===== config.mk =====
export PLATFORM = asap7
export DESIGN_NAME = dmem_arbiter
export DESIGN_NICKNAME = d
export VERILOG_FILES = /design/src/rtl/dmem_arb_pkg.sv /design/src/rtl/dmem_arbiter_rr_arb2.sv /design/src/rtl/dmem_arbiter.sv
export SDC_FILE = /design/constraint.sdc
export NUM_CORES = 1
export LEC_CHECK = 0
export BUFFER_PORTS_ARGS = -buffer_cell BUFx3_ASAP7_75t_R
export CAP_MARGIN = 20
export CORE_ASPECT_RATIO = 1.2
export CORE_MARGIN = 1.2
export CORE_UTILIZATION = 39
export CORNER = BC
export DETAILED_ROUTE_END_ITERATION = 10
export HOLD_SLACK_MARGIN = 6.0
export PLACE_DENSITY = 0.83
export SKIP_CTS_REPAIR_TIMING = 1
export SLEW_MARGIN = 40
export SYNTH_ARGS = -nofsm -noshare
export SYNTH_HDL_FRONTEND = slang
export SYNTH_SLANG_ARGS = --single-unit

===== constraint.sdc =====
# times in ps, capacitances in fF
create_clock -name clk -period 410 [get_ports clk]
set_input_delay 20.5 -clock clk [delete_from_list [all_inputs] [get_ports clk]]
set_output_delay 20.5 -clock clk [all_outputs]
set_load 10 [all_outputs]

===== src/rtl/dmem_arb_pkg.sv =====
// Shared types and constants for the data-memory arbiter.
package dmem_arb_pkg;

  typedef enum logic {
    IDLE = 1'b0,
    WAIT = 1'b1
  } state_t;

  // Read data returned with rsp_err when a read response never arrives.
  localparam logic [31:0] ERR_RDATA = 32'h0BAD_0BAD;

  localparam logic PORT_CORE = 1'b0;
  localparam logic PORT_DBG  = 1'b1;

endpackage


===== src/rtl/dmem_arbiter_rr_arb2.sv =====
// Two-way requester picker: round-robin on ties, or port 0 always wins.
module rr_arb2
  import dmem_arb_pkg::*;
(
  input  logic [1:0] valid,
  input  logic       last,
  input  logic       fixed_prio,
  output logic       sel
);

  // A single valid port always wins; a tie goes to port 0 or to the port not served last.
  always_comb begin
    sel = PORT_CORE;
    case (valid)
      2'b01:   sel = PORT_CORE;
      2'b10:   sel = PORT_DBG;
      2'b11:   sel = fixed_prio ? PORT_CORE : ~last;
      default: sel = PORT_CORE;
    endcase
  end

endmodule


===== src/rtl/dmem_arbiter.sv =====
// Shares the single dmem port between the core LSU (port 0) and the
// debug/loader (port 1). One read outstanding, with a response timeout.
//
//   state | meaning
//   ------+-------------------------------------------------------------
//   IDLE  | arbitrate and present the selected request to memory
//   WAIT  | read issued; waiting for mem_rvalid or the timeout
module dmem_arbiter
  import dmem_arb_pkg::*;
#(
  parameter int ADDR_W     = 32,
  parameter int DATA_W     = 32,
  parameter int FIXED_PRIO = 0,
  parameter int TIMEOUT    = 16
) (
  input  logic                   clk,
  input  logic                   rst,
  input  logic [1:0]             req_valid,
  input  logic [1:0]             req_we,
  input  logic [1:0][ADDR_W-1:0] req_addr,
  input  logic [1:0][DATA_W-1:0] req_wdata,
  output logic [1:0]             req_ready,
  output logic [1:0]             rsp_valid,
  output logic [DATA_W-1:0]      rsp_rdata,
  output logic                   rsp_err,
  output logic                   core_stall,
  output logic                   mem_req,
  output logic                   mem_we,
  output logic [ADDR_W-1:0]      mem_addr,
  output logic [DATA_W-1:0]      mem_wdata,
  input  logic                   mem_gnt,
  input  logic                   mem_rvalid,
  input  logic [DATA_W-1:0]      mem_rdata
);

  localparam int TCNT_W = (TIMEOUT > 1) ? $clog2(TIMEOUT) : 1;

  state_t              state_q, state_d;
  logic                owner_q, owner_d;
  logic                last_q, last_d;
  logic                lock_q, lock_d;
  logic [TCNT_W-1:0]   tcnt_q, tcnt_d;
  logic                rst_q;
  logic                active;
  logic                pick;
  logic                sel;

  // Outputs stay quiet during reset and the first cycle after it.
  assign active = ~(rst | rst_q);

  rr_arb2 u_pick (
    .valid      (req_valid),
    .last       (last_q),
    .fixed_prio (FIXED_PRIO != 0),
    .sel        (pick)
  );

  // A request stalled by mem_gnt=0 keeps its port until accepted.
  assign sel = lock_q ? owner_q : pick;

  // State, arbitration history and timeout counter.
  always_ff @(posedge clk) begin
    if (rst) begin
      state_q <= IDLE;
      owner_q <= PORT_CORE;
      last_q  <= PORT_DBG;
      lock_q  <= 1'b0;
      tcnt_q  <= '0;
      rst_q   <= 1'b1;
    end else begin
      state_q <= state_d;
      owner_q <= owner_d;
      last_q  <= last_d;
      lock_q  <= lock_d;
      tcnt_q  <= tcnt_d;
      rst_q   <= 1'b0;
    end
  end

  // Next-state logic plus request muxing and response generation.
  always_comb begin
    state_d   = state_q;
    owner_d   = owner_q;
    last_d    = last_q;
    lock_d    = lock_q;
    tcnt_d    = tcnt_q;
    req_ready = '0;
    rsp_valid = '0;
    rsp_rdata = '0;
    rsp_err   = 1'b0;
    mem_req   = 1'b0;
    mem_we    = 1'b0;
    mem_addr  = '0;
    mem_wdata = '0;
    if (active) begin
      case (state_q)
        IDLE: begin
          if (req_valid[sel]) begin
            mem_req   = 1'b1;
            mem_we    = req_we[sel];
            mem_addr  = req_addr[sel];
            mem_wdata = req_wdata[sel];
            if (mem_gnt) begin
              req_ready[sel] = 1'b1;
              last_d         = sel;
              lock_d         = 1'b0;
              if (!req_we[sel]) begin
                owner_d = sel;
                tcnt_d  = '0;
                state_d = WAIT;
              end
            end else begin
              lock_d  = 1'b1;
              owner_d = sel;
            end
          end
        end
        WAIT: begin
          tcnt_d = tcnt_q + TCNT_W'(1);
          if (mem_rvalid) begin
            rsp_valid[owner_q] = 1'b1;
            rsp_rdata          = mem_rdata;
            state_d            = IDLE;
          end else if (tcnt_q == TCNT_W'(TIMEOUT - 1)) begin
            rsp_valid[owner_q] = 1'b1;
            rsp_rdata          = DATA_W'(ERR_RDATA);
            rsp_err            = 1'b1;
            state_d            = IDLE;
          end
        end
        default: state_d = IDLE;
      endcase
    end
  end

  assign core_stall = active & req_valid[PORT_CORE] & ~req_ready[PORT_CORE];

endmodule


=== Word level (Yosys, flattened, before mapping) ===
Index checks and enable logic that the tools add are counted.

* Output and inout port bits: 104
* Register bits: 9
* Word-level logic and storage cells: 87

* Add/sub/neg operators: 1
* Reduce and logical (&&, ||, !) cells: 6
* Equal/unequal tests: 7
* Bitwise gates (word level): 7
* Magnitude comparators: 4
* Muxes and demuxes: 56

{| class="wikitable"
|+ Operator list
! operator !! count
|-
| 2-to-1 mux 32 bit || 13
|-
| 2-to-1 mux 28 bit || 1
|-
| 2-to-1 mux 1 bit || 26
|-
| 2-to-1 mux 2 bit || 8
|-
| 2-to-1 mux 4 bit || 3
|-
| AND reduction 4 bit || 3
|-
| != test 2 bit, second input constant || 4
|-
| one-hot mux 4 bit (2 select lines) || 1
|-
| adder 4 x 1 -> 4 bit, second input constant || 1
|-
| == test 2 bit, second input constant || 2
|-
| == test 4 bit, second input constant || 1
|-
| less-than comparator 1 x 2 -> 1 bit, second input constant || 2
|-
| inverter 1 bit || 4
|-
| one-hot mux 1 bit (2 select lines) || 2
|-
| AND reduction 3 bit || 1
|-
| bitwise AND 1 bit || 2
|-
| demux 1 bit (select 1 bit) || 2
|-
| greater-or-equal comparator 1 bit, second input constant || 2
|-
| logical AND 1 bit || 2
|-
| OR 1 bit || 1
|}

=== Longest topological paths before layout ===
Gate-level depths: netlist (run 1).

* Depth in word-level cells: 13
* Depth in mapped cells: 7

=== Cells and area by module ===
A second synthesis (run 1) with hierarchy kept.

* Cells, all modules: 339
* Area total of the unflattened synthesis: 34.438 sq um

{| class="wikitable"
|+ Modules (own cells, without submodules)
! module !! times used !! cells each !! area an instance (sq um)
|-
| dmem_arbiter || 1 || 337 || 34.176
|-
| rr_arb2 || 1 || 2 || 0.262
|}

=== Worst setup path before layout (run 1) ===
No wires, ideal clock.

* Path kind: register -> output
* From: register owner_q
* To: output mem_wdata[22]
* Buffers on the path: 1
* Stages on the path, launching flop included: 7
* Path slack: 208.3 ps
* Arrival time: 181.2 ps
* Data required time: 389.5 ps
* Cell sequence: DFFHQNx1 > NAND2x1 > OA211x2 > NOR2x1 > AND3x4 > BUFx2 > AND2x2

* Longest elaborated chain between the ends: 6
* Elaborated cells between the ends (all ways): 8
* Classes of those cells: 8 x mux

{| class="wikitable"
|+ RTL lines
! what !! line !! source
|-
| start, declared || dmem_arbiter.sv:39 || <nowiki>logic owner_q, owner_d;</nowiki>
|-
| start signal, assigned || dmem_arbiter.sv:72 || <nowiki>owner_q <= owner_d;</nowiki>
|-
| 2-to-1 mux 1 bit (*) || dmem_arbiter.sv:59 || <nowiki>assign sel = lock_q ? owner_q : pick;</nowiki>
|-
| 2-to-1 mux 32 bit (implied by the code) or 2-to-1 mux 1 bit (tied branches) (2 in series) || dmem_arbiter.sv:102, dmem_arbiter.sv:98 ||
|-
| 2-to-1 mux 32 bit (*) || dmem_arbiter.sv:98 || <nowiki>if (req_valid[sel]) begin</nowiki>
|-
| 2-to-1 mux 32 bit (*) || dmem_arbiter.sv:96 || <nowiki>case (state_q)</nowiki>
|-
| 2-to-1 mux 32 bit (*) || dmem_arbiter.sv:95 || <nowiki>if (active) begin</nowiki>
|-
| end, declared || dmem_arbiter.sv:30 || <nowiki>output logic [DATA_W-1:0] mem_wdata,</nowiki>
|}

Every way passes the cells marked *; elsewhere a longest branch is shown, timed or not. The select of a mux whose other input is x is not followed.

=== Worst setup path in the final report (run 1) ===
* From: register lock_q
* To: output core_stall

* Longest elaborated chain between the ends: 11
* Elaborated cells between the ends (all ways): 14
* Classes of those cells: 2 x order compare; 9 x mux; 2 x bitwise; 1 x reduce/logical

{| class="wikitable"
|+ RTL lines
! what !! line !! source
|-
| start, declared || dmem_arbiter.sv:41 || <nowiki>logic lock_q, lock_d;</nowiki>
|-
| start signal, assigned || dmem_arbiter.sv:74 || <nowiki>lock_q <= lock_d;</nowiki>
|-
| 2-to-1 mux 1 bit (*) || dmem_arbiter.sv:59 ||
|-
| less-than comparator 1 x 2 -> 1 bit (implied by the code) or greater-or-equal comparator 1 bit (tied branches) || dmem_arbiter.sv:104 || <nowiki>req_ready[sel] = 1'b1;</nowiki>
|-
| logical AND 1 bit (implied by the code) || dmem_arbiter.sv:104 ||
|-
| 2-to-1 mux 1 bit (implied by the code) || dmem_arbiter.sv:104 ||
|-
| demux 1 bit (select 1 bit) || dmem_arbiter.sv:104 ||
|-
| 2-to-1 mux 2 bit || dmem_arbiter.sv:103 || <nowiki>if (mem_gnt) begin</nowiki>
|-
| 2-to-1 mux 2 bit (*) || dmem_arbiter.sv:98 ||
|-
| 2-to-1 mux 2 bit (*) || dmem_arbiter.sv:96 ||
|-
| 2-to-1 mux 2 bit (*) || dmem_arbiter.sv:95 ||
|-
| inverter 1 bit (*) || dmem_arbiter.sv:136 || <nowiki>assign core_stall = active & req_valid[PORT_CORE] & ~req_ready[PORT_CORE];</nowiki>
|-
| bitwise AND 1 bit (*) || dmem_arbiter.sv:136 ||
|-
| end, declared || dmem_arbiter.sv:26 || <nowiki>output logic core_stall,</nowiki>
|}

Marks and branches as above.

==> out/qor.yml, run 1 <==
critical_path.cell_chain: "NAND2x1, AO21x2, BUFx3, AND2x2, AND4x1, NAND2x1, AND3x1, BUFx3"
top_level_ports: 272
layout.nets: 752
hold_viol: 0
synthesis.area_um2: 32.21
hp-start: "rst"
first_global_vias: 4028
fin_crit_sh_pct: 73.44
route.m4.wl_um: 310
timing.max_cap.violations: 0
netlist_top_cells_area: "AND3x1 (23%), AND2x2 (19%), AO21x1 (18%), DFFHQNx1 (8.1%), BUFx2 (6.1%)"
input_output_buffers: 271
num_rows: 36
synthesis.area_per_instance_um2: 0.09473
finalMaxSlewViolations: 0
max_slew.worst_pin.slew_ps: 140.7
ctsRootBufferMaster: "BUFx2"
h-tree-depth: 1
critical-path-top-delay-family: "simple AND/OR/NAND/NOR gates"
timing.setup.tns_ps: 0
routedLengthm2_um: 364
synthMostInstantiatedCell: "AND3x1"
tritoncts: "built"
power_leakage_nw: 43.55
synthDominantCellAreaShare_pct: 22.54
antenna_cells_inserted: 0
seq_area_frac_synth_pct: 8.148
cts_buffers: 3
timing.max_slew.rel_slack_pct: 56.02
clk_latency_ps: 29
grt_start_max_net_pins: 70
synthesis.instances: 340
path_class: "flop to output pin"
yosys_register_bits: 9
cts_sinks: 9
cellPowerDensity_mw_per_mm2: 4616
setup_violations: 0
synth_top_cell_by_area: "AND3x1"
die_x_um: 10.70
worst_ir_drop_vdd_v: 0.0009475
num_vias: 4189
yosys_most_used_dff: "DFFHQNx1"
fp.coreArea_um2: 79.78
grt_setup_unrepaired: "no"
arrival_ps: 281
global_route.overflow_total: 0
finalCriticalPeriod_ps: 301.1
end_kind: "output pin"
n_fill_cell: 501
dr.pass1.iters: 2
antenna_violating_nets_post_route: 0
timing.critical_path.from: "lock_q"
yosys-top-cells-count: "AND3x1 (83), AND2x2 (69), AO21x1 (67)"
yosysWarningCount: 1
critPathBufInv: 2
crit-reg2reg-launch: "owner_q"
die_area_um2: 132.1
synth.lib_cells_used.distinct: 30
clockBufferDepth: 2
share_of_layout_cells_above_drive_strength_1_pct: 65.01
die-height_um: 12.35
m3_length_um: 550
slowest_stage: "BUFx3"
overall_power_consumption_mw: 0.2593
worst_hold_path.num_cells: 2
timing.critical_path.depth: 8
worst_ep_required_time_ps: 390
drt-initial-drc-count: 125
flow.area_growth_from_synthesis_pct: 74.42
hpwl_mm: 1.155
net_count_synth: 508
floorplan.initialDensity_pct: 40.37
cp_max_fo: 39
wire_length_of_the_first_global_routing_pass_mm: 2.013
drcViolationCount: 0
max_freq_mhz: 3321
hp-class: "primary input to flop"
place_congestion: 0.5880
status: "completed"
r2r.worst_path.cells: 6
vias_per_cell: 6.395
clock-skew-final_ps: 1.301
gr-usage-all-layers_pct: 11.83
routedWlPerCell_um: 2.081
start_kind: "flop"
async_set_reset_flop_share_out_of_synthesis_pct: 0
worst_setup_hold_path_clk_slew_ps: 13
routed_wirelength_mm: 1.363
timing.critical_path.slowest_cell_delay_ps: 44
## logic make-up (layout without fill, tap and decap cells)
family | Yosys count | in the layout | synth area share (%)
simple gates | 173 | 173 | 48.76
flops | 9 | 9 | 8.148
buf+inv | 54 | 297 | 11.63
compound gates | 104 | 104 | 31.46
## layout by cell type, fill, tap and decap left out, types with 2 or more instances in the layout
cell and count:
AND2x2 69, AND3x1 83, AO21x1 67, AO221x1 3, AOI211x1 2, AOI21x1 5
BUFx2 5, BUFx3 273, DFFHQNx1 9, INVx1 15, NAND2x1 5, NOR2x1 4
OA211x2 3, OA21x2 18, OAI21x1 3, OR3x1 2, OR4x1 3
## area by class of cell
type	instances	area, um2	area share, %
well taps	72	2.100	3.737
multi-input cells	277	25.84	45.99
clock buffers	4	0.2916	0.5191
repair buffers	276	24.54	43.68
inverters	17	0.7873	1.402
flip-flops and latches	9	2.624	4.672
## worst reg2reg max path, delay by kind of cell, from the launching register on
family          cells  stage delay [ps]
simple gates        2               79
buf+inv             1               47
flops               1               52
compound gates      3               61
## metal layers
layer	share of wire [%]	track usage, %	vias to the layer above
M7	0	0	-
M6	0.15	0.1943	4
M5	9.9	6.928	2
M4	23	12.02	121
M3	40	20.86	387
M2	27	19.27	2008
M1	-	-	1667
## registers in the layout (all words and copies together), names as in the netlist
name and flops:
lock_q 1, state_q 1, rst_q 1, owner_q 1
tcnt_q 4, last_q 1
## path summary, 6_finish.rpt
| path | slack [ps] | endpoint |
|---|---|---|
| setup reg to reg | 161 | owner_q |
| hold reg to reg | 36 | last_q |
| setup / recovery | 109 | core_stall |
| hold / removal | 11 | rst_q |
## where the power goes
part           switching (mW)  internal [mW]
Clock                  0.0120         0.0129
Sequential            0.00170         0.0344
Combinational          0.0957          0.103
Total                   0.109          0.150
## metrics by stage
step                      setup WS (ps)  cells  util, %  instance area, um2  hold WS (ps)
final                             108.9    655    70.41               56.18         11.17
after global routing              95.88    655    70.41               56.18         10.18
after global placement            134.8    648    69.23               55.23         30.41
after detailed placement          133.1    648    69.23               55.23         30.32
after floorplan                   208.3    340        -               32.21         11.30
after CTS                         100.2    652    69.59               55.52        -1.546
Power figures use the tool's default switching activity.
==> run 2, diff against run 1 <==
CORE_UTILIZATION = 34   (was 39)
PLACE_DENSITY = 0.76   (was 0.83)
clock period = 260 ps   (was 410 ps; I/O delays follow)
==> out/qor.yml, run 2 (synthesis results as in run 1) <==
floorplan.initialDensity_pct: 35.66  # -4.7 points
cts_sinks: 9  # unchanged
end_kind: "output pin"
max_slew.worst_pin.slew_ps: 91.34  # -49.39 ps
dr.pass1.iters: 4  # +2
timing.setup.tns_ps: 0  # unchanged
share_of_layout_cells_above_drive_strength_1_pct: 65.19  # +0.18 points
tritoncts: "built"
first_global_vias: 4074  # +1.1%
power.net_switching_mw: 0.1750  # +60%
max_freq_mhz: 3894
h-tree-depth: 1  # unchanged
routedLengthm2_um: 406  # +12%
grt_setup_unrepaired: "no"
m3_length_um: 530  # -3.6%
grt_start_max_net_pins: 70  # unchanged
drt-initial-drc-count: 92  # -26%
register_bank_with_the_most_flops: "tcnt_q"
layout.cells.most_common: "BUFx3"
hold_viol: 0  # unchanged
power_leakage_nw: 43.63  # +0.20%
finalCoreUtilization_pct: 62.37  # -8.0 points
wire_length_of_the_first_global_routing_pass_mm: 2.002  # -0.55%
clockBufferDepth: 2  # unchanged
status: "completed"
cellPowerDensity_mw_per_mm2: 7264  # +57%
start_kind: "flop"
cp_max_fo: 53  # +36%
swShare_pct: 42.78  # +0.59 points
input_output_buffers: 271  # unchanged
overall_power_consumption_mw: 0.4091  # +58%
route.m4.wl_um: 330  # +6.5%
layout.nets: 755  # +0.40%
die_area_um2: 147.4  # +12%
worst_ir_drop_vdd_v: 0.001350  # +42%
finalMaxSlewViolations: 0  # unchanged
clockPowerShare_pct: 10.0  # +0.4 points
placedInstanceArea_um2: 55.78  # +1.0%
hpwl_mm: 1.175  # +1.7%
die-height_um: 13.06  # +5.7%
largest_register_ffs: 4  # unchanged
global_route.overflow_total: 0  # unchanged
cts_buffers: 3  # unchanged
num_vias: 4182  # -0.17%
hp-class: "primary input to flop"
setup_violations: 0  # unchanged
antenna_violating_nets_post_route: 0  # unchanged
timing.max_slew.rel_slack_pct: 71.45  # +15 points
worst_ep_required_time_ps: 247  # -143 ps
routedWlPerCell_um: 2.101  # +0.98%
clk_latency_ps: 30  # about the same
top_level_ports: 272  # unchanged
place_congestion: 0.5795  # -1.4%
combPwrFrac_pct: 76.0  # -0.5 points
num_rows: 38  # +5.6%
fp.coreArea_um2: 90.31  # +13%
arrival_ps: 244  # -37 ps
die_x_um: 11.28  # +5.5%
fin_crit_sh_pct: 98.77
most-common-layout-cells: "BUFx3 (273), AND3x1 (83), AND2x2 (69)"
drcViolationCount: 0  # unchanged
finalCriticalPeriod_ps: 256.8
sequential_share_of_power_pct: 13.9  # about the same
routed_wirelength_mm: 1.391  # +2.1%
finish.instance_area_um2: 56.32  # +0.26%
antenna_cells_inserted: 0  # unchanged
vias_per_cell: 6.317  # -1.2%
whs_ps: 8.635  # -2.534 ps
internal_power_mw: 0.2340  # +56%
ctsRootBufferMaster: "BUFx2"
flow.area_growth_from_synthesis_pct: 74.88
gr-usage-all-layers_pct: 10.64  # -1.2 points
clock-skew-final_ps: 1.564  # +0.2627 ps
timing.max_cap.violations: 0  # unchanged
path_class: "flop to output pin"
worst_setup_hold_path_clk_slew_ps: 15  # about the same
[run 2: cell types whose count changed in the layout (fill, tap and decap cells not counted)]
cell / change
BUFx16f: -1
BUFx2: +1
BUFx6f: +3
AND3x2: +1
BUFx12f: -1
[run 2: worst paths after layout]
path	startpoint	endpoint	slack, ps	depth (start not counted)
max	owner_q	mem_addr[11]	3	6
min	rst	tcnt_q[2]	9	3
max reg2reg	owner_q	owner_q	43	6
min reg2reg	last_q	last_q	36	1
[run 2: per-stage QoR]
stage	setup slack (ps)	cells
floorplan	65.81	340
global placement	46.46	655
detailed placement	42.20	655
CTS	12.01	659
global route	1.523	662
finish	3.204	662
[run 2: final cells by class]
cell class | instances | area, um2
Inverter | 17 | 0.7873
Timing Repair Buffer | 278 | 24.47
Tap cell | 76 | 2.216
Multi-Input combinational cell | 278 | 25.94
Fill cell | 534 | 33.99
Sequential cell | 9 | 2.624
Clock buffer | 4 | 0.2916
[run 2: power groups by stage]
stage | Clock [mW] | Combinational (mW) | Sequential (mW)
finish | 0.0411 | 0.311 | 0.0570
global route | 0.0419 | 0.321 | 0.0572
detailed placement | 0 | 0.310 | 0.0586
global placement | 0 | 0.308 | 0.0586
floorplan | 0 | 0.202 | 0.0577
CTS | 0.0402 | 0.310 | 0.0570
[run 2: layer usage]
metal,part of all wire (%),track usage [%]
M7,0,0
M3,38,17.93
M6,0,0
M2,29,18.13
M5,8.8,5.617
M4,24,11.70
[run 2: critical path, stage by stage (launching register included)]
cell and delay, ps:
DFFHQNx1 51, OR2x2 40, BUFx6f 31, AND3x1 23
AO21x1 16, AND2x2 14, BUFx3 20
==> run 3, diff against run 2 <==
CELL_PAD_IN_SITES_DETAIL_PLACEMENT = 2   (was default)
CELL_PAD_IN_SITES_GLOBAL_PLACEMENT = 2   (was default)
CORE_UTILIZATION = 16   (was 34)
PLACE_DENSITY = 0.77   (was 0.76)
==> out/qor.yml, run 3 (synthesis results as in run 1) <==
grt_start_max_net_pins: 70  # unchanged
tritoncts: "built"
n_fill_cell: 1212  # +130%
drcViolationCount: 0  # unchanged
routedWlPerCell_um: 2.396  # +14%
finalNonFillerCells: 710  # +7.3%
cts_buffers: 3  # unchanged
num_rows: 57  # +50%
ctsRootBufferMaster: "BUFx4"
arrival_ps: 235  # -9 ps
hp-class: "primary input to flop"
whs_ps: 6.216  # -2.419 ps
power_leakage_nw: 45.20  # +3.6%
vias_per_cell: 6.017  # -4.8%
place_congestion: 0.5869  # +1.3%
floorplan.initialDensity_pct: 16.22  # -19 points
status: "completed"
power.net_switching_mw: 0.1783  # +1.9%
fp.coreArea_um2: 198.6  # +120%
end_kind: "output pin"
num_vias: 4272  # +2.2%
largest_register_ffs: 4  # unchanged
crit-reg2reg-launch: "owner_q"
dp_slack_ps: 30.32  # -11.88 ps
cp_max_fo: 51  # -3.8%
setup_violations: 0  # unchanged
share_of_layout_cells_above_drive_strength_1_pct: 65.94  # +0.75 points
path_class: "flop to output pin"
timing.max_slew.rel_slack_pct: 73.81  # +2.4 points
cellPowerDensity_mw_per_mm2: 7330  # +0.91%
timing.critical_path.from: "owner_q"
clock-skew-final_ps: 1.097  # -0.4664 ps
register_bank_with_the_most_flops: "tcnt_q"
cts_sinks: 9  # unchanged
clk_latency_ps: 35  # +6 ps
internal_power_mw: 0.2521  # +7.7%
input_output_buffers: 271  # unchanged
top_level_ports: 272  # unchanged
clockBufferDepth: 2  # unchanged
flow.area_growth_from_synthesis_pct: 82.35
swShare_pct: 41.41  # -1.4 points
hp-start: "req_valid[0]"
antenna_cells_inserted: 0  # unchanged
timing.max_cap.violations: 0  # unchanged
start_kind: "flop"
sequential_share_of_power_pct: 13.3  # -0.6 points
worst_setup_hold_path_clk_slew_ps: 11  # -4 ps
drt-initial-drc-count: 123  # +34%
gr-usage-all-layers_pct: 7.037  # -3.6 points
grt_setup_unrepaired: "no"
combPwrFrac_pct: 74.5  # -1.5 points
dr.pass1.iters: 2  # -2
wire_length_of_the_first_global_routing_pass_mm: 2.454  # +23%
max_freq_mhz: 4028  # +3.4%
hold_viol: 0  # unchanged
post-place-cells: 697  # +6.4%
layout.cells.most_common: "BUFx3"
global_route.overflow_total: 0  # unchanged
die_area_um2: 275.4  # +87%
h-tree-depth: 1  # unchanged
layout.nets: 765  # +1.3%
routed_wirelength_mm: 1.701  # +22%
die-height_um: 17.94  # +37%
worst_ep_required_time_ps: 247  # about the same
finalCriticalPeriod_ps: 248.3  # -8.523 ps
finalMaxSlewViolations: 0  # unchanged
fin_crit_sh_pct: 95.49  # -3.3 points
max_slew.worst_pin.slew_ps: 83.80  # -7.542 ps
antenna_violating_nets_post_route: 0  # unchanged
setup_ws_ps: 11.73  # +8.523 ps
most-common-layout-cells: "BUFx3 (279), AND3x1 (83), AND2x2 (68)"
hpwl_mm: 1.460  # +24%
first_global_vias: 4582  # +12%
worst_ir_drop_vdd_v: 0.001548  # +15%
clockPowerShare_pct: 12.2  # +2.2 points
die_x_um: 15.35  # +36%
-- run 3: cell count changes in the layout (fill, tap and decap cells not counted) --
cell,previous run,this run
AND3x4,1,2
DFFHQNx1,9,8
BUFx2,6,4
BUFx6f,3,6
AND2x2,69,68
BUFx3,273,279
AND2x4,0,1
BUFx4,0,3
AND3x2,1,0
DFFHQNx2,0,1
-- run 3: worst max-delay path, cell delays in order (launching register included) --
cell and delay (ps):
DFFHQNx2 51, OR2x2 27, BUFx6f 22, AND2x4 24
AND4x1 15, NAND2x1 12, AND3x1 19, BUFx3 21
-- run 3: final timing paths --
check | to | slack [ps] | depth (start not counted)
worst max-delay path | core_stall | 12 | 7
worst min-delay path | last_q | 6 | 4
worst max register to register | owner_q | 56 | 6
worst min register to register | last_q | 36 | 1
-- run 3: power groups by stage --
stage	logic, mW	clock network, mW	registers [mW]
6_report	0.321	0.0523	0.0574
2_1_floorplan	0.202	0	0.0577
3_5_place_dp	0.318	0	0.0587
4_1_cts	0.318	0.0529	0.0572
5_1_grt	0.334	0.0543	0.0576
3_3_place_gp	0.314	0	0.0586
-- run 3: cell type report --
class / count / area (um2) / share of cell area (%)
Clock buffer: 4 / 0.3791 / 0.6455
Multi-Input combinational cell: 278 / 26.10 / 44.44
Inverter: 17 / 0.7873 / 1.341
Timing Repair Buffer: 288 / 25.50 / 43.42
Sequential cell: 9 / 2.639 / 4.494
Tap cell: 114 / 3.324 / 5.660
-- run 3: per-stage QoR --
stage / setup TNS (ps) / area [um2] / power, mW / utilization, %
2_1_floorplan: 0 / 32.21 / 0.2593 / -
3_3_place_gp: 0 / 57.42 / 0.3731 / 28.91
3_5_place_dp: 0 / 57.42 / 0.3764 / 28.91
4_1_cts: -212.0 / 57.80 / 0.4285 / 29.10
5_1_grt: 0 / 58.73 / 0.4455 / 29.57
6_report: 0 / 58.73 / 0.4305 / 29.57
-- run 3: metal layers --
metal,GRT usage [%],routed length [um],vias up
M1,-,-,1695
M2,11.76,532,2086
M3,13.12,698,366
M4,6.416,320,123
M5,3.686,149,2
M6,0,0,0
M7,0,0,-
